This design was run with a modified .lib file in place of the original IHP SG13G2 PDK's. Gate delays, capacitances and power were changed (see the excerpt below), so these are not the results of the original IHP SG13G2. The PDK's .lef, .gds and wire RC files are unchanged.

$ cat src/rtl/pixel_plot_writer.sv
// Rasterizer pixel sink: clips, buffers and writes pixels to a framebuffer port as y*SCR_W+x.
// Optional PLOT_DEDUP_EN drops an in-screen pixel repeating the previous accepted in-screen (x,y).
module pixel_plot_writer #(
  parameter int unsigned SCR_W      = 200,
  parameter int unsigned SCR_H      = 120,
  parameter int unsigned ADDR_W     = 15,
  parameter int unsigned COLOR_W    = 8,
  parameter int unsigned FIFO_DEPTH = 4
) (
  input  logic               clk,
  input  logic               reset,
  input  logic               pix_valid,
  output logic               pix_ready,
  input  logic signed [8:0]  pix_x,
  input  logic signed [7:0]  pix_y,
  input  logic [COLOR_W-1:0] pix_color,
  input  logic               gen_done,
  output logic               fb_we,
  output logic [ADDR_W-1:0]  fb_addr,
  output logic [COLOR_W-1:0] fb_wdata,
  input  logic               fb_ack,
  output logic [15:0]        clip_cnt,
  output logic               plot_done,
  output logic               busy
);

  localparam int unsigned PtrW = $clog2(FIFO_DEPTH);

  typedef enum logic [1:0] {StIdle, StWrite, StDone} state_e;

  state_e state_q, state_d;

  logic [PtrW:0]        wr_ptr_q, rd_ptr_q;
  logic [8:0]           mem_x [FIFO_DEPTH];
  logic [7:0]           mem_y [FIFO_DEPTH];
  logic [COLOR_W-1:0]   mem_c [FIFO_DEPTH];
  logic                 fifo_full, fifo_empty;
  logic                 accept, on_screen, dup, push, pop;
  logic                 new_frame;
  int                   x_s, y_s;
  logic [ADDR_W-1:0]    head_addr;
  logic                 fb_we_d;
  logic [ADDR_W-1:0]    fb_addr_d;
  logic [COLOR_W-1:0]   fb_wdata_d;

  assign fifo_empty = (wr_ptr_q == rd_ptr_q);
  assign fifo_full  = (wr_ptr_q[PtrW] != rd_ptr_q[PtrW]) &&
                      (wr_ptr_q[PtrW-1:0] == rd_ptr_q[PtrW-1:0]);

  assign pix_ready = !fifo_full && (state_q != StDone);
  assign accept    = pix_valid && pix_ready;

  assign x_s       = int'(pix_x);
  assign y_s       = int'(pix_y);
  assign on_screen = (x_s >= 0) && (x_s < int'(SCR_W)) && (y_s >= 0) && (y_s < int'(SCR_H));
  assign push      = accept && on_screen && !dup;

  assign new_frame = (state_q == StDone) && !gen_done;

`ifdef PLOT_DEDUP_EN
  logic       last_valid_q;
  logic [8:0] last_x_q;
  logic [7:0] last_y_q;

  assign dup = last_valid_q && (last_x_q == pix_x) && (last_y_q == pix_y);

  always_ff @(posedge clk or posedge reset) begin
    if (reset) begin
      last_valid_q <= 1'b0;
      last_x_q     <= '0;
      last_y_q     <= '0;
    end else if (new_frame) begin
      last_valid_q <= 1'b0;
    end else if (accept && on_screen) begin
      last_valid_q <= 1'b1;
      last_x_q     <= pix_x;
      last_y_q     <= pix_y;
    end
  end
`else
  assign dup = 1'b0;
`endif

  // Coordinates are non-negative once stored, so the unsigned widening is exact.
  assign head_addr = ADDR_W'(mem_y[rd_ptr_q[PtrW-1:0]]) * ADDR_W'(SCR_W)
                   + ADDR_W'(mem_x[rd_ptr_q[PtrW-1:0]]);

  always_ff @(posedge clk) begin
    if (push) begin
      mem_x[wr_ptr_q[PtrW-1:0]] <= pix_x;
      mem_y[wr_ptr_q[PtrW-1:0]] <= pix_y;
      mem_c[wr_ptr_q[PtrW-1:0]] <= pix_color;
    end
  end

  always_comb begin
    state_d    = state_q;
    pop        = 1'b0;
    fb_we_d    = fb_we;
    fb_addr_d  = fb_addr;
    fb_wdata_d = fb_wdata;
    case (state_q)
      StIdle: begin
        if (!fifo_empty) begin
          pop        = 1'b1;
          fb_we_d    = 1'b1;
          fb_addr_d  = head_addr;
          fb_wdata_d = mem_c[rd_ptr_q[PtrW-1:0]];
          state_d    = StWrite;
        end else if (gen_done && !pix_valid) begin
          state_d = StDone;
        end
      end
      StWrite: begin
        if (fb_ack) begin
          if (!fifo_empty) begin
            pop        = 1'b1;
            fb_addr_d  = head_addr;
            fb_wdata_d = mem_c[rd_ptr_q[PtrW-1:0]];
          end else begin
            fb_we_d = 1'b0;
            state_d = StIdle;
          end
        end
      end
      StDone: begin
        if (!gen_done) state_d = StIdle;
      end
      default: state_d = StIdle;
    endcase
  end

  always_ff @(posedge clk or posedge reset) begin
    if (reset) begin
      state_q  <= StIdle;
      wr_ptr_q <= '0;
      rd_ptr_q <= '0;
      fb_we    <= 1'b0;
      fb_addr  <= '0;
      fb_wdata <= '0;
      clip_cnt <= '0;
    end else begin
      state_q  <= state_d;
      fb_we    <= fb_we_d;
      fb_addr  <= fb_addr_d;
      fb_wdata <= fb_wdata_d;
      if (push) wr_ptr_q <= wr_ptr_q + 1'b1;
      if (pop)  rd_ptr_q <= rd_ptr_q + 1'b1;
      if (new_frame) begin
        clip_cnt <= '0;
      end else if (accept && !on_screen && (clip_cnt != 16'hFFFF)) begin
        clip_cnt <= clip_cnt + 16'd1;
      end
    end
  end

  assign plot_done = (state_q == StDone);
  assign busy      = !fifo_empty || fb_we;

endmodule
$ cat config.mk
export PLATFORM = ihp-sg13g2
export DESIGN_NAME = pixel_plot_writer
export DESIGN_NICKNAME = d
export VERILOG_FILES = /design/src/rtl/pixel_plot_writer.sv
export SDC_FILE = /design/constraint.sdc
export NUM_CORES = 1
export LEC_CHECK = 0
export ABC_AREA = 0
export BUFFER_PORTS_ARGS = -buffer_cell sg13g2_buf_2
export CAP_MARGIN = 5
export CORE_MARGIN = 20
export CORE_UTILIZATION = 42
export CTS_BUF_LIST = sg13g2_buf_2 sg13g2_buf_4 sg13g2_buf_8
export DETAILED_ROUTE_END_ITERATION = 12
export GPL_TIMING_DRIVEN = 0
export LIB_FILES = /design/modified/sg13g2_stdcell_typ_1p20V_25C.lib
export SETUP_SLACK_MARGIN = 0.3
export SLEW_MARGIN = 5
export SYNTH_ARGS = -nofsm -noshare
export SYNTH_HDL_FRONTEND = slang
export SYNTH_SLANG_ARGS = --single-unit
$ cat constraint.sdc
create_clock -name clk -period 4.15 [get_ports clk]
set_input_delay 0.83 -clock clk [delete_from_list [all_inputs] [get_ports clk]]
set_output_delay 0.83 -clock clk [all_outputs]
set_load 0.03 [all_outputs]
$ cat ihp-sg13g2_excerpts/config.mk
# From ihp-sg13g2/config.mk (excerpt)
# A value set with ?= is a default, which the design's own settings replace.
export DONT_USE_CELLS += \
sg13g2_lgcp_1 \
sg13g2_sighold \
sg13g2_slgcp_1 \
sg13g2_dfrbp_2
export IO_PLACER_V ?= Metal2
export IO_PLACER_H ?= Metal3
export MIN_ROUTING_LAYER    ?= Metal2
export MAX_ROUTING_LAYER    ?= Metal5
$ cat ihp-sg13g2_excerpts/tech.lef
# From ihp-sg13g2/lef/sg13g2_tech.lef (excerpt)
LAYER Metal2
  TYPE ROUTING ;
  DIRECTION VERTICAL ;
  PITCH 0.48 ;
  WIDTH 0.20 ;
END Metal2
LAYER Metal3
  TYPE ROUTING ;
  DIRECTION HORIZONTAL ;
  PITCH 0.42 ;
  WIDTH 0.20 ;
END Metal3
LAYER Metal4
  TYPE ROUTING ;
  DIRECTION VERTICAL ;
  PITCH 0.48 ;
  WIDTH 0.20 ;
END Metal4
LAYER Metal5
  TYPE ROUTING ;
  DIRECTION HORIZONTAL ;
  PITCH 0.42 ;
  WIDTH 0.20 ;
END Metal5
# From ihp-sg13g2/lef/sg13g2_stdcell.lef (excerpt)
SITE CoreSite
  CLASS CORE ;
  SIZE 0.48 BY 3.78 ;
END CoreSite
$ cat ihp-sg13g2_excerpts/setRC.tcl
# From ihp-sg13g2/setRC.tcl (excerpt)
# kohm/um and pF/um, for estimates until the routed wires are extracted.
set_layer_rc -layer Metal2 -resistance 2.53519E-03 -capacitance 1.69121E-04
set_layer_rc -layer Metal3 -resistance 1.54329E-03 -capacitance 1.82832E-04
set_layer_rc -layer Metal4 -resistance 6.31424E-04 -capacitance 1.66454E-04
set_layer_rc -layer Metal5 -resistance 6.84051E-04 -capacitance 8.57431E-05
set_wire_rc -signal -resistance 2.07259E-03 -capacitance 1.73072E-04
set_wire_rc -clock -resistance 2.48603E-03 -capacitance 1.44812E-04
$ cat ihp-sg13g2_excerpts/modified/cells.lib
/* modified .lib (not the original values) */
/* An excerpt, not the whole library; the values are the modified ones that the flow read. Cells:
   for some kinds of gate, the type with the most instances after synthesis (run 1). Some cells of
   the worst setup path after synthesis (run 1) are included. Some of that path's arcs have their
   delay table, with only the index points near the path's slews and loads. Where several tables fit
   an arc's edges, the slowest sets its delay; tables that set no delay on this path are left out.
   Further tables are examples, with their first few index points only. Other cells, attributes and
   tables are omitted. */
/* /design/modified/sg13g2_stdcell_typ_1p20V_25C.lib (modified) */
library (sg13g2_stdcell_typ_1p20V_25C) {
  delay_model : table_lookup;
  capacitive_load_unit (1,pf);
  leakage_power_unit : "1pW";
  time_unit : "1ns";
  voltage_unit : "1V";
  nom_voltage : 1.2;
  power_lut_template (POWER_7x7ds1) {
    variable_1 : input_transition_time;
    variable_2 : total_output_net_capacitance;
  }
  lu_table_template (TIMING_DELAY_7x7ds1) {
    variable_1 : input_net_transition;
    variable_2 : total_output_net_capacitance;
  }
  power_lut_template (passive_POWER_7x1ds1) {
    variable_1 : input_transition_time;
  }
  cell (sg13g2_a21o_1) {
    area : 12.7008;
    pin (X) {
      direction : "output";
      function : "((A1*A2)+B1)";
      max_capacitance : 0.3;
      timing () {
        related_pin : "A1";
        timing_sense : positive_unate;
        timing_type : combinational;
        when : "!B1";
        cell_fall (TIMING_DELAY_7x7ds1) {
          index_1 ("0.0186, 0.0966");
          index_2 ("0.001, 0.0234");
          values ( \
            "0.120561, 0.203928", \
            "0.159707, 0.243961" \
          );
        }
      }
    }
    pin (A1) {
      direction : "input";
      capacitance : 0.00220124;
      rise_capacitance : 0.00219508;
      fall_capacitance : 0.0022074;
    }
    pin (A2) {
      direction : "input";
      capacitance : 0.00227395;
      rise_capacitance : 0.00230963;
      fall_capacitance : 0.00223826;
    }
    pin (B1) {
      direction : "input";
      capacitance : 0.00213162;
      rise_capacitance : 0.00218373;
      fall_capacitance : 0.00207952;
    }
  }
  cell (sg13g2_a21oi_1) {
    area : 9.072;
    cell_leakage_power : 57.2385;
    pin (Y) {
      direction : "output";
      function : "!((A1*A2)+B1)";
      max_capacitance : 0.3;
    }
    pin (A1) {
      direction : "input";
      capacitance : 0.00244128;
      rise_capacitance : 0.0024186;
      fall_capacitance : 0.00246396;
    }
    pin (A2) {
      direction : "input";
      capacitance : 0.00247009;
      rise_capacitance : 0.00250761;
      fall_capacitance : 0.00243256;
    }
    pin (B1) {
      direction : "input";
      capacitance : 0.00233141;
      rise_capacitance : 0.00238853;
      fall_capacitance : 0.00227431;
    }
  }
  cell (sg13g2_and2_1) {
    area : 9.072;
    cell_leakage_power : 72.9333;
    pin (X) {
      direction : "output";
      function : "(A*B)";
      max_capacitance : 0.3;
    }
    pin (A) {
      direction : "input";
      capacitance : 0.00277139;
      rise_capacitance : 0.00277336;
      fall_capacitance : 0.00276941;
    }
    pin (B) {
      direction : "input";
      capacitance : 0.00276437;
      rise_capacitance : 0.00282256;
      fall_capacitance : 0.00270619;
    }
  }
  cell (sg13g2_and2_2) {
    area : 10.8864;
    pin (X) {
      direction : "output";
      function : "(A*B)";
      max_capacitance : 0.6;
      timing () {
        related_pin : "A";
        timing_sense : positive_unate;
        timing_type : combinational;
        cell_fall (TIMING_DELAY_7x7ds1) {
          index_1 ("0.0186, 0.0966");
          index_2 ("0.001, 0.0468, 0.078");
          values ( \
            "0.110158, 0.211398, 0.267238", \
            "0.170438, 0.273345, 0.329495" \
          );
        }
      }
    }
    pin (A) {
      direction : "input";
      capacitance : 0.00276712;
      rise_capacitance : 0.00277148;
      fall_capacitance : 0.00276275;
    }
    pin (B) {
      direction : "input";
      capacitance : 0.00278301;
      rise_capacitance : 0.00284644;
      fall_capacitance : 0.00271958;
    }
  }
  cell (sg13g2_buf_1) {
    area : 7.2576;
    cell_leakage_power : 76.1187;
    pin (X) {
      direction : "output";
      function : "A";
      max_capacitance : 0.3;
    }
    pin (A) {
      direction : "input";
      capacitance : 0.00201442;
      rise_capacitance : 0.00204053;
      fall_capacitance : 0.0019883;
    }
  }
  cell (sg13g2_buf_16) {
    area : 45.36;
    pin (X) {
      direction : "output";
      function : "A";
      max_capacitance : 4.8;
      timing () {
        related_pin : "A";
        timing_sense : positive_unate;
        timing_type : combinational;
        cell_rise (TIMING_DELAY_7x7ds1) {
          index_1 ("0.0186, 0.0966");
          index_2 ("0.001, 0.3744, 0.624");
          values ( \
            "0.062686, 0.145535, 0.194883", \
            "0.104843, 0.189029, 0.238273" \
          );
        }
      }
    }
    pin (A) {
      direction : "input";
      capacitance : 0.0151744;
      rise_capacitance : 0.0154289;
      fall_capacitance : 0.01492;
    }
  }
  cell (sg13g2_dfrbpq_1) {
    area : 48.9888;
    cell_leakage_power : 250.153;
    pin (Q) {
      direction : "output";
      function : "IQ";
      max_capacitance : 0.3;
      timing () {
        related_pin : "CLK";
        timing_sense : non_unate;
        timing_type : rising_edge;
        cell_rise (TIMING_DELAY_7x7ds1) {
          index_1 ("0.0186, 0.0966");
          index_2 ("0.001, 0.0234, 0.039");
          values ( \
            "0.203206, 0.288023, 0.344334", \
            "0.252048, 0.337613, 0.394074" \
          );
        }
      }
    }
    pin (CLK) {
      direction : "input";
      capacitance : 0.00229883;
      rise_capacitance : 0.00246456;
      fall_capacitance : 0.00210549;
      internal_power () {
        rise_power (passive_POWER_7x1ds1) {
          index_1 ("0.0186, 0.0966, 0.174");
          values ( \
            "0.00773276, 0.00746235, 0.00748083" \
          );
        }
      }
    }
    pin (D) {
      direction : "input";
      capacitance : 0.00117828;
      rise_capacitance : 0.00116991;
      fall_capacitance : 0.00118667;
    }
    pin (RESET_B) {
      direction : "input";
      capacitance : 0.00422193;
      rise_capacitance : 0.00423017;
      fall_capacitance : 0.00421506;
    }
    ff (IQ,IQN) {
      clear : "RESET_B'";
      clocked_on : "CLK";
      next_state : "D";
    }
  }
  cell (sg13g2_inv_1) {
    area : 5.4432;
    cell_leakage_power : 37.1719;
    pin (Y) {
      direction : "output";
      function : "!(A)";
      max_capacitance : 0.3;
      timing () {
        related_pin : "A";
        timing_sense : negative_unate;
        timing_type : combinational;
        cell_rise (TIMING_DELAY_7x7ds1) {
          index_1 ("0.0186, 0.0966, 0.174");
          index_2 ("0.001, 0.0234, 0.039");
          values ( \
            "0.0405125, 0.167247, 0.25243", \
            "0.0784718, 0.250937, 0.339514", \
            "0.0974348, 0.317229, 0.416137" \
          );
        }
      }
    }
    pin (A) {
      direction : "input";
      capacitance : 0.0025807;
      rise_capacitance : 0.00262728;
      fall_capacitance : 0.00253414;
    }
  }
  cell (sg13g2_mux2_1) {
    area : 18.144;
    cell_leakage_power : 152.73;
    pin (X) {
      direction : "output";
      function : "(!S*A0)+(S*A1)";
      max_capacitance : 0.3;
      internal_power () {
        related_pin : "S";
        rise_power (POWER_7x7ds1) {
          index_1 ("0.0186, 0.0966, 0.174");
          index_2 ("0.001, 0.0234");
          values ( \
            "0.0108921, 0.0113488", \
            "0.0107825, 0.0112161", \
            "0.0107451, 0.0110937" \
          );
        }
      }
    }
    pin (A0) {
      direction : "input";
      capacitance : 0.00236347;
      rise_capacitance : 0.00239956;
      fall_capacitance : 0.00232737;
    }
    pin (A1) {
      direction : "input";
      capacitance : 0.00245192;
      rise_capacitance : 0.00248787;
      fall_capacitance : 0.00241597;
    }
    pin (S) {
      direction : "input";
      capacitance : 0.00429276;
      rise_capacitance : 0.0043321;
      fall_capacitance : 0.00425343;
    }
  }
  cell (sg13g2_mux4_1) {
    area : 38.1024;
    pin (X) {
      direction : "output";
      function : "(A0*(!S0*!S1))+(A1*(S0*!S1))+(A2*(!S0*S1))+(A3*(S0*S1))";
      max_capacitance : 0.3;
      timing () {
        related_pin : "S0";
        timing_sense : negative_unate;
        timing_type : combinational;
        when : "(A2 * !A3 * S1)";
        cell_fall (TIMING_DELAY_7x7ds1) {
          index_1 ("0.0186, 0.0966");
          index_2 ("0.001, 0.0234");
          values ( \
            "0.23575, 0.333693", \
            "0.283658, 0.38143" \
          );
        }
      }
    }
    pin (A0) {
      direction : "input";
      capacitance : 0.00236504;
      rise_capacitance : 0.002402;
      fall_capacitance : 0.00232808;
    }
    pin (A1) {
      direction : "input";
      capacitance : 0.00234578;
      rise_capacitance : 0.00238047;
      fall_capacitance : 0.0023111;
    }
    pin (A2) {
      direction : "input";
      capacitance : 0.00236389;
      rise_capacitance : 0.00239938;
      fall_capacitance : 0.0023284;
    }
    pin (A3) {
      direction : "input";
      capacitance : 0.00241639;
      rise_capacitance : 0.00245088;
      fall_capacitance : 0.00238189;
    }
    pin (S0) {
      direction : "input";
      capacitance : 0.00701146;
      rise_capacitance : 0.00835606;
      fall_capacitance : 0.00566687;
    }
    pin (S1) {
      direction : "input";
      capacitance : 0.00426534;
      rise_capacitance : 0.0043123;
      fall_capacitance : 0.00421838;
    }
  }
  cell (sg13g2_nand2_1) {
    area : 7.2576;
    cell_leakage_power : 39.8103;
    pin (Y) {
      direction : "output";
      function : "!(A*B)";
      max_capacitance : 0.3;
      timing () {
        related_pin : "A";
        timing_sense : negative_unate;
        timing_type : combinational;
        cell_rise (TIMING_DELAY_7x7ds1) {
          index_1 ("0.0186, 0.0966");
          index_2 ("0.001, 0.0234, 0.039");
          values ( \
            "0.0261257, 0.0998893, 0.14961", \
            "0.0502614, 0.14894, 0.200435" \
          );
        }
      }
    }
    pin (A) {
      direction : "input";
      capacitance : 0.00268391;
      rise_capacitance : 0.00272271;
      fall_capacitance : 0.00264512;
    }
    pin (B) {
      direction : "input";
      capacitance : 0.00276965;
      rise_capacitance : 0.00287931;
      fall_capacitance : 0.00265999;
    }
  }
  cell (sg13g2_nor2_1) {
    area : 7.2576;
    cell_leakage_power : 77.1189;
    pin (Y) {
      direction : "output";
      function : "!(A+B)";
      max_capacitance : 0.3;
    }
    pin (A) {
      direction : "input";
      capacitance : 0.00361841;
      rise_capacitance : 0.00358449;
      fall_capacitance : 0.00365232;
    }
    pin (B) {
      direction : "input";
      capacitance : 0.00347368;
      rise_capacitance : 0.0035614;
      fall_capacitance : 0.00338595;
    }
  }
  cell (sg13g2_nor3_1) {
    area : 9.072;
    pin (Y) {
      direction : "output";
      function : "!(A+B+C)";
      max_capacitance : 0.3;
      timing () {
        related_pin : "B";
        timing_sense : negative_unate;
        timing_type : combinational;
        cell_rise (TIMING_DELAY_7x7ds1) {
          index_1 ("0.0966, 0.174, 0.3294");
          index_2 ("0.001, 0.0234, 0.039");
          values ( \
            "0.185247, 0.573876, 0.83717", \
            "0.215852, 0.624255, 0.887704", \
            "0.256207, 0.720434, 0.990355" \
          );
        }
      }
    }
    pin (A) {
      direction : "input";
      capacitance : 0.00358307;
      rise_capacitance : 0.00353445;
      fall_capacitance : 0.00363167;
    }
    pin (B) {
      direction : "input";
      capacitance : 0.00359649;
      rise_capacitance : 0.00358505;
      fall_capacitance : 0.00360794;
    }
    pin (C) {
      direction : "input";
      capacitance : 0.00344952;
      rise_capacitance : 0.00354165;
      fall_capacitance : 0.00335739;
    }
  }
  cell (sg13g2_o21ai_1) {
    area : 9.072;
    cell_leakage_power : 60.7872;
    pin (Y) {
      direction : "output";
      function : "!((A1+A2)*B1)";
      max_capacitance : 0.3;
      timing () {
        related_pin : "A1";
        timing_sense : negative_unate;
        timing_type : combinational;
        cell_rise (TIMING_DELAY_7x7ds1) {
          index_1 ("0.0186, 0.0966");
          index_2 ("0.001, 0.0234, 0.039");
          values ( \
            "0.0828835, 0.277297, 0.41042", \
            "0.118232, 0.31748, 0.450953" \
          );
        }
      }
    }
    pin (A1) {
      direction : "input";
      capacitance : 0.00269724;
      rise_capacitance : 0.00277134;
      fall_capacitance : 0.00262314;
    }
    pin (A2) {
      direction : "input";
      capacitance : 0.00267248;
      rise_capacitance : 0.00282203;
      fall_capacitance : 0.00252293;
    }
    pin (B1) {
      direction : "input";
      capacitance : 0.0025677;
      rise_capacitance : 0.0026397;
      fall_capacitance : 0.00249571;
    }
  }
  cell (sg13g2_or3_1) {
    area : 12.7008;
    cell_leakage_power : 106.073;
    pin (X) {
      direction : "output";
      function : "(A+B+C)";
      max_capacitance : 0.3;
    }
    pin (A) {
      direction : "input";
      capacitance : 0.0022051;
      rise_capacitance : 0.00221409;
      fall_capacitance : 0.00219611;
    }
    pin (B) {
      direction : "input";
      capacitance : 0.00214849;
      rise_capacitance : 0.00217972;
      fall_capacitance : 0.00211725;
    }
    pin (C) {
      direction : "input";
      capacitance : 0.00204262;
      rise_capacitance : 0.00212448;
      fall_capacitance : 0.00196076;
    }
  }
  cell (sg13g2_or4_1) {
    area : 14.5152;
    pin (X) {
      direction : "output";
      function : "(A+B+C+D)";
      max_capacitance : 0.3;
      timing () {
        related_pin : "A";
        timing_sense : positive_unate;
        timing_type : combinational;
        cell_fall (TIMING_DELAY_7x7ds1) {
          index_1 ("0.174, 0.3294, 0.6408");
          index_2 ("0.001, 0.0234, 0.039");
          values ( \
            "0.45817, 0.631563, 0.713594", \
            "0.51396, 0.691616, 0.775077", \
            "0.589791, 0.776976, 0.863345" \
          );
        }
      }
    }
    pin (A) {
      direction : "input";
      capacitance : 0.00219967;
      rise_capacitance : 0.00221087;
      fall_capacitance : 0.00218848;
    }
    pin (B) {
      direction : "input";
      capacitance : 0.00212258;
      rise_capacitance : 0.00215241;
      fall_capacitance : 0.00209275;
    }
    pin (C) {
      direction : "input";
      capacitance : 0.00209473;
      rise_capacitance : 0.00213806;
      fall_capacitance : 0.00205141;
    }
    pin (D) {
      direction : "input";
      capacitance : 0.00202495;
      rise_capacitance : 0.00211358;
      fall_capacitance : 0.00193631;
    }
  }
  cell (sg13g2_tiehi) {
    area : 7.2576;
    cell_leakage_power : 41.8076;
    pin (L_HI) {
      direction : "output";
      function : "1";
    }
  }
  cell (sg13g2_xnor2_1) {
    area : 14.5152;
    cell_leakage_power : 185.029;
    pin (Y) {
      direction : "output";
      function : "!(A^B)";
      max_capacitance : 0.3;
      timing () {
        related_pin : "B";
        timing_sense : positive_unate;
        timing_type : combinational;
        when : "A";
        cell_fall (TIMING_DELAY_7x7ds1) {
          index_1 ("0.0186, 0.0966, 0.174, 0.3294");
          index_2 ("0.001, 0.0234");
          values ( \
            "0.13165, 0.298638", \
            "0.190243, 0.361646", \
            "0.228289, 0.401809", \
            "0.282836, 0.461186" \
          );
        }
      }
      timing () {
        related_pin : "B";
        timing_sense : non_unate;
        timing_type : combinational;
        cell_fall (TIMING_DELAY_7x7ds1) {
          index_1 ("0.0186, 0.0966, 0.174, 0.3294");
          index_2 ("0.001, 0.0234");
          values ( \
            "0.0763463, 0.250796", \
            "0.123581, 0.317628", \
            "0.152481, 0.374568", \
            "0.189775, 0.468533" \
          );
        }
      }
      internal_power () {
        related_pin : "B";
        rise_power (POWER_7x7ds1) {
          index_1 ("0.0186, 0.0966, 0.174");
          index_2 ("0.001, 0.0234, 0.039");
          values ( \
            "0.00795466, 0.0079216, 0.00774113", \
            "0.00761747, 0.00777512, 0.00773681", \
            "0.00762305, 0.00778906, 0.00773407" \
          );
        }
      }
    }
    pin (A) {
      direction : "input";
      capacitance : 0.00494718;
      rise_capacitance : 0.00497638;
      fall_capacitance : 0.00491797;
    }
    pin (B) {
      direction : "input";
      capacitance : 0.00447771;
      rise_capacitance : 0.00449646;
      fall_capacitance : 0.00445897;
    }
  }
}
# results with the modified .lib
Cells and area after synthesis (run 1), for the excerpt's cell types
{"cell": "dfrbpq_1", "n": 148, "area_um2": 7250.3}
{"cell": "mux2_1", "n": 107, "area_um2": 1941.4}
{"cell": "nand2_1", "n": 46, "area_um2": 333.8}
{"cell": "nor2_1", "n": 42, "area_um2": 304.8}
{"cell": "buf_1", "n": 37, "area_um2": 268.5}
{"cell": "xnor2_1", "n": 35, "area_um2": 508.0}
{"cell": "o21ai_1", "n": 27, "area_um2": 244.9}
{"cell": "mux4_1", "n": 26, "area_um2": 990.7}
{"cell": "a21oi_1", "n": 19, "area_um2": 172.4}
{"cell": "nor3_1", "n": 15, "area_um2": 136.1}
{"cell": "inv_1", "n": 15, "area_um2": 81.6}
{"cell": "and2_1", "n": 11, "area_um2": 99.8}
{"cell": "a21o_1", "n": 5, "area_um2": 63.5}
{"cell": "or3_1", "n": 2, "area_um2": 25.4}
{"cell": "buf_16", "n": 1, "area_um2": 45.4}
{"cell": "or4_1", "n": 1, "area_um2": 14.5}
{"cell": "and2_2", "n": 1, "area_um2": 10.9}
{"cell": "tiehi", "n": 1, "area_um2": 7.3}
{"cell": "other types (17)", "n": 116, "area_um2": 1320.5}
{"cell": "all cells", "n": 655, "area_um2": 13819.9}

Worst setup path after synthesis (run 1), arc by arc
No wires, ideal clock.
{"block": "synth_path_start", "kind": "flip-flop to flip-flop", "launch_clock_arrival_ns": 0.0000}
{"cell": "dfrbpq_1", "pins": "CLK -> Q", "edge_in_out": "rise -> rise", "input_transition_ns": 0.0000, "output_load_pF": 0.0078, "arc_delay_ns": 0.2171, "t_out_ns": 0.2171}
{"cell": "buf_8", "pins": "A -> X", "edge_in_out": "rise -> rise", "input_transition_ns": 0.0560, "output_load_pF": 0.0321, "arc_delay_ns": 0.0966, "t_out_ns": 0.3137}
{"cell": "buf_16", "pins": "A -> X", "edge_in_out": "rise -> rise", "input_transition_ns": 0.0347, "output_load_pF": 0.0772, "arc_delay_ns": 0.0884, "t_out_ns": 0.4021}
{"cell": "mux4_1", "pins": "S0 -> X", "edge_in_out": "rise -> fall", "input_transition_ns": 0.0377, "output_load_pF": 0.0032, "arc_delay_ns": 0.2569, "t_out_ns": 0.6590}
{"cell": "buf_4", "pins": "A -> X", "edge_in_out": "fall -> fall", "input_transition_ns": 0.0472, "output_load_pF": 0.0158, "arc_delay_ns": 0.0969, "t_out_ns": 0.7558}
{"cell": "and2_2", "pins": "A -> X", "edge_in_out": "fall -> fall", "input_transition_ns": 0.0315, "output_load_pF": 0.0107, "arc_delay_ns": 0.1417, "t_out_ns": 0.8975}
{"cell": "a21o_1", "pins": "A1 -> X", "edge_in_out": "fall -> fall", "input_transition_ns": 0.0526, "output_load_pF": 0.0072, "arc_delay_ns": 0.1607, "t_out_ns": 1.0582}
{"cell": "xnor2_1", "pins": "B -> Y", "edge_in_out": "fall -> fall", "input_transition_ns": 0.0523, "output_load_pF": 0.0225, "arc_delay_ns": 0.3191, "t_out_ns": 1.3773}
{"cell": "or4_1", "pins": "A -> X", "edge_in_out": "fall -> fall", "input_transition_ns": 0.2826, "output_load_pF": 0.0050, "arc_delay_ns": 0.5283, "t_out_ns": 1.9056}
{"cell": "a221oi_1", "pins": "A1 -> Y", "edge_in_out": "fall -> rise", "input_transition_ns": 0.0995, "output_load_pF": 0.0095, "arc_delay_ns": 0.2786, "t_out_ns": 2.1842}
{"cell": "xnor2_1", "pins": "B -> Y", "edge_in_out": "rise -> fall", "input_transition_ns": 0.2456, "output_load_pF": 0.0066, "arc_delay_ns": 0.2322, "t_out_ns": 2.4165}
{"cell": "a221oi_1", "pins": "B2 -> Y", "edge_in_out": "fall -> rise", "input_transition_ns": 0.1475, "output_load_pF": 0.0078, "arc_delay_ns": 0.2781, "t_out_ns": 2.6946}
{"cell": "a21oi_2", "pins": "A2 -> Y", "edge_in_out": "rise -> fall", "input_transition_ns": 0.2261, "output_load_pF": 0.0130, "arc_delay_ns": 0.1692, "t_out_ns": 2.8637}
{"cell": "nor3_1", "pins": "B -> Y", "edge_in_out": "fall -> rise", "input_transition_ns": 0.1054, "output_load_pF": 0.0022, "arc_delay_ns": 0.2094, "t_out_ns": 3.0731}
{"cell": "a21o_1", "pins": "B1 -> X", "edge_in_out": "rise -> rise", "input_transition_ns": 0.1474, "output_load_pF": 0.0012, "arc_delay_ns": 0.1329, "t_out_ns": 3.2060}
{"block": "synth_path_end", "arrival_time_ns": 3.2060, "required_ns": 3.9937, "path_slack_ns": 0.7877}

# results with the modified .lib
==> metrics.yaml, run 1 <==
status: "complete, but fails checks"
violations: "max-fanout violations"
r2r_end: "fb_addr[12]"
htreeDepth: 5
wl_per_cell_microns: 27.26
min_path_cells: 2
tightest_slew_ns: 0.5128
start_kind: "flop"
port_buffers: 72
ioPinCount: 73
top_usage_layer: "Metal2"
cp.required_ns: 4.32
drt_iter0_markers: 224
synth_cells: 655
startpoint: "rd_ptr_q[0]"
regArea_sq_mm: 0.007250
fill_cells: 1741
grtUsagemetal2_pct: 16.67
grt_max_degree: 17
synth_cell_types: 35
num_rows: 47
hold_viol: 0
rr_worst_depth: 16
utilization_pct: 53.25
syn_area_per_cell_sq_um: 21.10
globalRoutemetal4Util_pct: 0.2533
period_minus_slack_ns: 3.646
reg2reg_slack_ns: 0.50
die_y_microns: 221.4
path_class: "reg -> reg"
final_common_cell: "dfrbpq_1"
drv_fanout: 1
slew_headroom_pct: 79.55
grt_pass1_vias: 5948
clock_skew_ns: 0.008719
n_tap_cell: 0
mostFrequentLayoutCells: "148 x dfrbpq_1, 106 x mux2_1, 100 x tiehi, 97 x buf_2, 92 x buf_1"
hpwlAfterDp_mm: 19.09
area_growth_pct: 23.88
hold_end: "fb_addr[8]"
vias_per_cell: 5.747
clock_tree.root_cell: "buf_8"
finalSetupViolCount: 0
metal3_usage_pct: 12.04
setup_tns_ns: 0
period_share_pct: 87.85
gr-total-overflow: 0
grt_use_total_pct: 7.117
layout-drive-gt1-share_pct: 18.31
cts_buffer_depth: 3
fmax_mhz: 274.3
insertion_delay_ns: 0.33
hold_class: "reg -> reg"
synth_ff_type: "dfrbpq_1"
start_util_pct: 42.99
cap_violations: 0
ys_seq_area_share_pct: 52.46
cp-end-kind: "flop"
grt_setup_unrepaired: "false"
dp_slack_ns: -0.5274
crit_fanout: 8
synth_warnings: 1
multi_input_area_sq_mm: 0.006134
drtAntennaViolNets: 0
remaining_drc_errors: 0
arrival_ns: 3.82
fin_ws_ns: 0.5042
grt_pass1_wl_mm: 39.95
fin_nets: 976
slew_violations: 0
dr.pass1.iters: 4
fp.dieW_microns: 221.4
synth_seq_cells: 148
whs_ns: 0.3558
die-area_sq_mm: 0.04902
r2r_start: "rd_ptr_q[0]"
antenna_found_initial: 0
finalWirelength_mm: 26.06
globalplace.congestion: 0.4949
diodes: 0
clk_pin_slew_ns: 0.03
worstHoldStart: "fb_addr[8]"
cts_tree: "built"
synth_area_sq_mm: 0.01382
cts_hold_buf: 0
cts_made_buffers: 49
cts_sinks: 148
core_area_sq_mm: 0.03215
vias: 5494
==> worst max-delay path by stage <==
stage                  end  cells after the start  slack, ns
2_1_floorplan  fb_addr[12]                     14       0.79
3_3_place_gp   mem_y[2][5]                      9      -0.28
3_5_place_dp   mem_y[2][5]                     14      -0.53
4_1_cts        fb_addr[12]                     18       0.31
5_1_grt        fb_addr[13]                     17       0.26
6_report       fb_addr[12]                     16       0.50
==> cell type report <==
type                       count  area share, %
inverter                      17         0.6571
buffer                        46          2.490
tie                          100          4.239
multi-input combinational    443          35.83
clock buffer                  61          7.387
sequential                   148          42.35
timing repair buffer         141          7.047
==> synth_stat cells, drive strengths merged, types with 4 or more instances <==
cell | count | area, sq um
xor2 | 18 | 261.3
mux2 | 107 | 1941
nand2b | 11 | 99.79
o21ai | 27 | 244.9
mux4 | 26 | 990.7
nand3 | 21 | 190.5
and2 | 12 | 110.7
a21oi | 20 | 186.9
a22oi | 11 | 119.3
xnor2 | 35 | 508.0
nand2 | 46 | 333.8
nor3 | 15 | 136.1
inv | 17 | 96.16
a21o | 5 | 63.50
nand3b | 4 | 50.80
and3 | 4 | 50.80
nor2 | 42 | 304.8
nor4 | 5 | 54.43
nor2b | 15 | 136.1
dfrbpq | 148 | 7250
buf | 46 | 422.8
a221oi | 10 | 145.2
==> critical path: stages, from the launching register on <==
cell      delay (ns)
dfrbpq_1        0.23
buf_8           0.10
mux4_1          0.25
buf_2           0.11
buf_1           0.17
nor2b_2         0.35
nor3_2          0.14
a221oi_1        0.39
or3_1           0.35
buf_2           0.13
a221oi_1        0.10
buf_2           0.13
xnor2_1         0.18
a221oi_1        0.30
a21oi_2         0.17
nor3_1          0.23
a21o_1          0.15
==> per-layer routing <==
metal | up-vias | wire, microns
Metal4 | 0 | 389
Metal1 | 2971 | -
Metal5 | - | 0
Metal2 | 2463 | 13790
Metal3 | 60 | 11870
==> state kept, by name, indices dropped and copies added, names as in the netlist <==
signal    count
mem_x        36
mem_c        32
mem_y        32
clip_cnt     16
fb_addr      15
fb_wdata      8
rd_ptr_q      3
wr_ptr_q      3
state_q       2
fb_we         1
==> kinds of logic after synthesis <==
group,synth area share (%)
buffers and inverters,3.755
and+or+nand+nor,11.45
DFF,52.46
muxes,21.22
other,0.05252
xor gates and xnor gates,5.567
AOI/OAI and AO/OA,5.498
==> timing repair <==
item | 4_1_cts | 5_1_grt
setup buffers | 14 | 16
pin swaps | 9 | 12
endpoints found under the setup margin | 94 | 49
resized for setup | 10 | 22
==> through the flow <==
step	std cells	area, sq um
after floorplan	754	14540
after global placement	826	15190
after detailed placement	865	15480
after CTS	940	16890
after global routing	956	17120
final	956	17120
Power of run 1 is not shown: default switching activity piles up to over one toggle a cycle in this logic, so the estimate is an artifact.
==> inputs of run 2 (changes only) <==
--- a/config.mk
+++ b/config.mk
@@ -8,6 +8,7 @@
 export ABC_AREA = 0
 export BUFFER_PORTS_ARGS = -buffer_cell sg13g2_buf_2
 export CAP_MARGIN = 5
+export CORE_ASPECT_RATIO = 0.9
 export CORE_MARGIN = 20
 export CORE_UTILIZATION = 42
 export CTS_BUF_LIST = sg13g2_buf_2 sg13g2_buf_4 sg13g2_buf_8
# results with the modified .lib
==> metrics.yaml, run 2 (same netlist as run 1, synthesis figures left out) <==
status: "complete, but fails checks"
violations: "max-fanout violations"
start_kind: "flop"
grt_pass1_vias: 5913  # -0.59%
tightest_slew_ns: 0.6380  # +0.1252 ns
path_cells: "buf_8 > buf_16 > buf_8 > mux4_1 > buf_2 > buf_1 > xor2_1 > xnor2_1 > or4_1 > a221oi_1 > buf_2 > xnor2_1 > buf_1 > mux2_1 > a21oi_2 > buf_1 > a21o_1 > nand3_1"
crit_family: "buffers and inverters"
slew_violations: 0  # unchanged
vias: 5460  # -0.62%
cp_num_buf_inv: 8  # +3
vias_per_cell: 5.729  # -0.31%
layout-drive-gt1-share_pct: 18.36  # +0.058 points
grt_setup_unrepaired: "false"
slew_headroom_pct: 74.55  # -5.0 points
mostFrequentLayoutCells: "148 x dfrbpq_1, 106 x mux2_1, 101 x buf_2, 100 x tiehi, 88 x buf_1"
dr.pass1.iters: 4  # unchanged
period_minus_slack_ns: 3.620  # -0.02617 ns
remaining_drc_errors: 0  # unchanged
finalWirelength_mm: 26.01  # -0.19%
cap_violations: 0  # unchanged
cts_sinks: 148  # unchanged
wl_metal4_microns: 217  # -44%
cts_tree: "built"
clk_pin_slew_ns: 0.03  # about the same
hold_class: "reg -> reg"
cp-end-kind: "flop"
fmax_mhz: 276.3  # +0.72%
route.layer.metal2.wl_mm: 13.41  # -2.8%
crit_fanout: 8  # unchanged
insertion_delay_ns: 0.33  # about the same
drv_fanout: 1  # unchanged
reg2reg_slack_ns: 0.53  # +0.03 ns
finalSetupViolCount: 0  # unchanged
path_common_cell: "buf_1"
antenna_found_initial: 0  # unchanged
largest_reg_flops: 36  # unchanged
period_share_pct: 87.22  # -0.63 points
clock_skew_ns: 0.005370  # -0.003349 ns
top_layer: "Metal4"
wl_per_cell_microns: 27.29  # +0.13%
cp.required_ns: 4.32  # about the same
cts_made_buffers: 49  # unchanged
num_rows: 44  # -6.4%
globalplace.congestion: 0.5300  # +7.1%
whs_ns: 0.3561  # +0.0002080 ns
cpMaxStageDelayCell: "or4_1"
n_tap_cell: 0  # unchanged
diodes: 0  # unchanged
arrival_ns: 3.79  # -0.03 ns
die_y_microns: 212.1  # -4.2%
area_growth_pct: 23.46
start_util_pct: 43.50  # +0.51 points
fin_nets: 973  # -0.31%
final_common_cell: "dfrbpq_1"
hpwlAfterDp_mm: 19.16  # +0.38%
ioPinCount: 73  # unchanged
route.metal3.wl_mm: 12.38  # +4.2%
drt_iter0_markers: 188  # -16%
grt_max_degree: 17  # unchanged
max_stage_delay_ns: 0.48  # +0.09 ns
setup_tns_ns: 0  # unchanged
path_class: "reg -> reg"
core_area_sq_mm: 0.03177  # -1.2%
die-area_sq_mm: 0.04904  # about the same
grt_use_total_pct: 7.035  # -0.082 points
htreeDepth: 5  # unchanged
clock_tree.root_cell: "buf_8"
drtAntennaViolNets: 0  # unchanged
hold_viol: 0  # unchanged
gr-total-overflow: 0  # unchanged
fp.dieW_microns: 231.2  # +4.4%
cts_buffer_depth: 3  # unchanged
grt_pass1_wl_mm: 39.99  # about the same
port_buffers: 72  # unchanged
## run 2: changes by cell type in the layout (fill, tap and decap cells not counted)
cell    change
buf_2       +4
inv_8       -1
buf_4       -3
inv_2       +1
buf_1       -4
nor4_2      -1
nor4_1      +1
## run 2: layout make-up
type / instances / area [sq um]
Inverter: 17 / 101.6
Buffer: 46 / 428.2
Multi-Input combinational cell: 443 / 6124
Fill cell: 1738 / 14710
Timing Repair Buffer: 138 / 1168
Tie cell: 100 / 725.8
Sequential cell: 148 / 7250
Clock buffer: 61 / 1265
## run 2: stage by stage
step	cell area [sq um]	setup slack (ns)	std cells	util (%)
6_report	17060	0.5303	953	53.70
5_1_grt	17060	0.2643	953	53.70
4_1_cts	16910	0.3086	943	53.21
3_5_place_dp	15480	-0.5287	865	48.70
3_3_place_gp	15190	-0.2903	826	47.81
2_1_floorplan	14540	0.7877	754	-
## run 2: worst register-to-register path: cells and delay by family, from the launching register on
family | cells | stage delay, ns
buffers and inverters | 8 | 0.99
XOR/XNOR | 3 | 0.69
AND/OR/NAND/NOR | 2 | 0.56
AO/OA/AOI/OAI | 3 | 0.50
multiplexers | 2 | 0.48
flip-flops | 1 | 0.24
## run 2: path summary, 6_finish.rpt
kind,from,to,depth (start not counted)
max reg2reg,rd_ptr_q[0],fb_addr[14],18
min in group asynchronous,reset,rd_ptr_q[1],3
min,fb_addr[7],fb_addr[7],2
max,rd_ptr_q[0],fb_addr[14],18
max in group asynchronous,reset,clip_cnt[2],5
min reg2reg,fb_addr[7],fb_addr[7],2
## run 2: timing repair
action | CTS | global route
endpoints found under the hold margin | 0 | 0
hold buffers | 0 | 0
cloned | 0 | 0
pin swaps | 12 | 15
setup buffers | 17 | 10
endpoints found under the setup margin | 92 | 67
resized for setup | 10 | 17
## run 2: routing by layer
metal	GRT usage, %	vias up
Metal5	0	-
Metal3	12.47	55
Metal4	0	0
Metal2	16.01	2452
Metal1	-	2953
Power of run 2 is left out for the same reason.
==> inputs of run 3 (changes only) <==
--- a/config.mk
+++ b/config.mk
@@ -6,7 +6,7 @@
 export NUM_CORES = 1
 export LEC_CHECK = 0
 export ABC_AREA = 0
-export BUFFER_PORTS_ARGS = -buffer_cell sg13g2_buf_2
+export BUFFER_PORTS_ARGS = -buffer_cell sg13g2_buf_4
 export CAP_MARGIN = 5
 export CORE_ASPECT_RATIO = 0.9
 export CORE_MARGIN = 20
# results with the modified .lib
==> metrics.yaml, run 3 (same netlist as run 1, synthesis figures left out) <==
status: "complete, but fails checks"
violations: "max-fanout violations"
clock_skew_ns: 0.005750  # +0.0003793 ns
globalplace.congestion: 0.5286  # -0.26%
path_cells: "buf_8 > buf_16 > buf_16 > mux4_1 > buf_2 > buf_2 > xor2_1 > xnor2_1 > buf_1 > nor4_1 > nor4_1 > nor3_1 > a221oi_1 > nor2_1 > nand3_1 > nand3_1"
period_share_pct: 88.73  # +1.5 points
diodes: 0  # unchanged
cpMaxStageDelayCell: "nor4_1"
grt_max_degree: 17  # unchanged
n_tap_cell: 0  # unchanged
clock_tree.root_cell: "buf_8"
final_common_cell: "dfrbpq_1"
start_kind: "flop"
min_path_cells: 2  # unchanged
worstHoldStart: "fb_addr[9]"
hold_viol: 0  # unchanged
antenna_found_initial: 0  # unchanged
r2r_end: "fb_addr[14]"
remaining_drc_errors: 0  # unchanged
place_area_sq_mm: 0.01587  # +2.6%
drv_fanout: 1  # unchanged
vias: 5649  # +3.5%
utilization_pct: 55.23  # +1.5 points
start_util_pct: 43.50  # unchanged
hpwlAfterDp_mm: 20.17  # +5.3%
path_class: "reg -> reg"
drtAntennaViolNets: 0  # unchanged
hold_end: "fb_addr[9]"
rr_worst_depth: 16  # -2
cp-end-kind: "flop"
fp.dieW_microns: 231.2  # unchanged
post-route-cell-area_sq_mm: 0.01755  # +2.9%
cts_tree: "built"
gr-total-overflow: 0  # unchanged
die_y_microns: 212.1  # unchanged
core_area_sq_mm: 0.03177  # unchanged
vias_per_cell: 5.921  # +3.4%
wl_per_cell_microns: 28.20  # +3.3%
slew_headroom_pct: 72.72  # -1.8 points
cp_num_buf_inv: 6  # -2
reg2reg_slack_ns: 0.47  # -0.06 ns
finalSetupViolCount: 0  # unchanged
cts_hold_buf: 0  # unchanged
cts_buffer_depth: 3  # unchanged
htreeDepth: 5  # unchanged
grt_pass1_wl_mm: 41.49  # +3.7%
cts_sinks: 148  # unchanged
fin_nets: 974  # +0.10%
crit_fanout: 8  # unchanged
die-area_sq_mm: 0.04904  # unchanged
cap_violations: 0  # unchanged
cts_made_buffers: 49  # unchanged
dr.pass1.iters: 4  # unchanged
fmax_mhz: 271.6  # -1.7%
ioPinCount: 73  # unchanged
mostFrequentLayoutCells: "148 x dfrbpq_1, 106 x mux2_1, 100 x tiehi, 87 x buf_1, 78 x buf_4"
clk_pin_slew_ns: 0.03  # about the same
hold_class: "reg -> reg"
grt_setup_unrepaired: "false"
port_buffers: 72  # unchanged
tightest_slew_ns: 0.6839  # +0.04593 ns
grt_pass1_vias: 6034  # +2.0%
area_growth_pct: 26.98
insertion_delay_ns: 0.34  # about the same
r2r_start: "rd_ptr_q[0]"
arrival_ns: 3.85  # +0.06 ns
layout-drive-gt1-share_pct: 18.66  # +0.30 points
finalWirelength_mm: 26.90  # +3.4%
crit_family: "simple AND/OR/NAND/NOR gates"
num_rows: 44  # unchanged
max_stage_delay_ns: 0.55  # +0.07 ns
period_minus_slack_ns: 3.682  # +0.06257 ns
grt_use_total_pct: 7.268  # +0.23 points
drt_iter0_markers: 212  # +13%
cp.required_ns: 4.32  # about the same
largest_reg_flops: 36  # unchanged
slew_violations: 0  # unchanged
-- run 3: stage by stage --
| stage | cells | hold slack [ns] | setup WS [ns] | setup TNS [ns] |
|---|---|---|---|---|
| final | 954 | 0.3618 | 0.4678 | 0 |
| after global routing | 954 | 0.3869 | 0.2299 | 0 |
| after CTS | 943 | 0.3688 | 0.3019 | 0 |
| after detailed placement | 866 | 0.3574 | -0.6479 | -25.85 |
| after global placement | 826 | 0.3507 | -0.3224 | -11.87 |
| after floorplan | 754 | 0.3451 | 0.7877 | 0 |
-- run 3: worst register-to-register path, stage delays in order (launching register included) --
cell	delay [ns]
dfrbpq_1	0.24
buf_8	0.10
buf_16	0.08
buf_16	0.09
mux4_1	0.27
buf_2	0.11
buf_2	0.14
xor2_1	0.23
xnor2_1	0.27
buf_1	0.20
nor4_1	0.55
nor4_1	0.37
nor3_1	0.31
a221oi_1	0.16
nor2_1	0.17
nand3_1	0.13
nand3_1	0.09
-- run 3: final cells by class --
class	count	area [sq um]
Tie cell	100	725.8
Sequential cell	148	7250
Multi-Input combinational cell	443	6124
Clock buffer	61	1265
Fill cell	1663	14220
Timing Repair Buffer	139	1624
Inverter	17	108.9
Buffer	46	451.8
-- run 3: routing by layer --
layer | part of all wire, % | global-route usage (%) | wire length [microns]
Metal2 | 52 | 17.02 | 13890
Metal3 | 47 | 12.49 | 12530
Metal4 | 1.8 | 0.02695 | 481
Metal5 | 0 | 0 | 0
-- run 3: what timing repair did --
item | in CTS | in global routing
setup buffers | 16 | 11
pin swaps | 9 | 12
endpoints found under the setup margin | 92 | 53
resized for setup | 9 | 30
-- run 3: how the worst max path moves through the flow --
stage	startpoint	slack, ns	end	cells past startpoint
after floorplan	rd_ptr_q[0]	0.79	fb_addr[12]	14
after global placement	pix_y[4]	-0.32	mem_y[2][5]	8
after detailed placement	rd_ptr_q[0]	-0.65	mem_y[2][1]	14
after CTS	rd_ptr_q[0]	0.30	fb_addr[12]	19
after global routing	rd_ptr_q[1]	0.23	fb_addr[12]	20
final	rd_ptr_q[0]	0.47	fb_addr[14]	16
Power of run 3 is left out for the same reason.
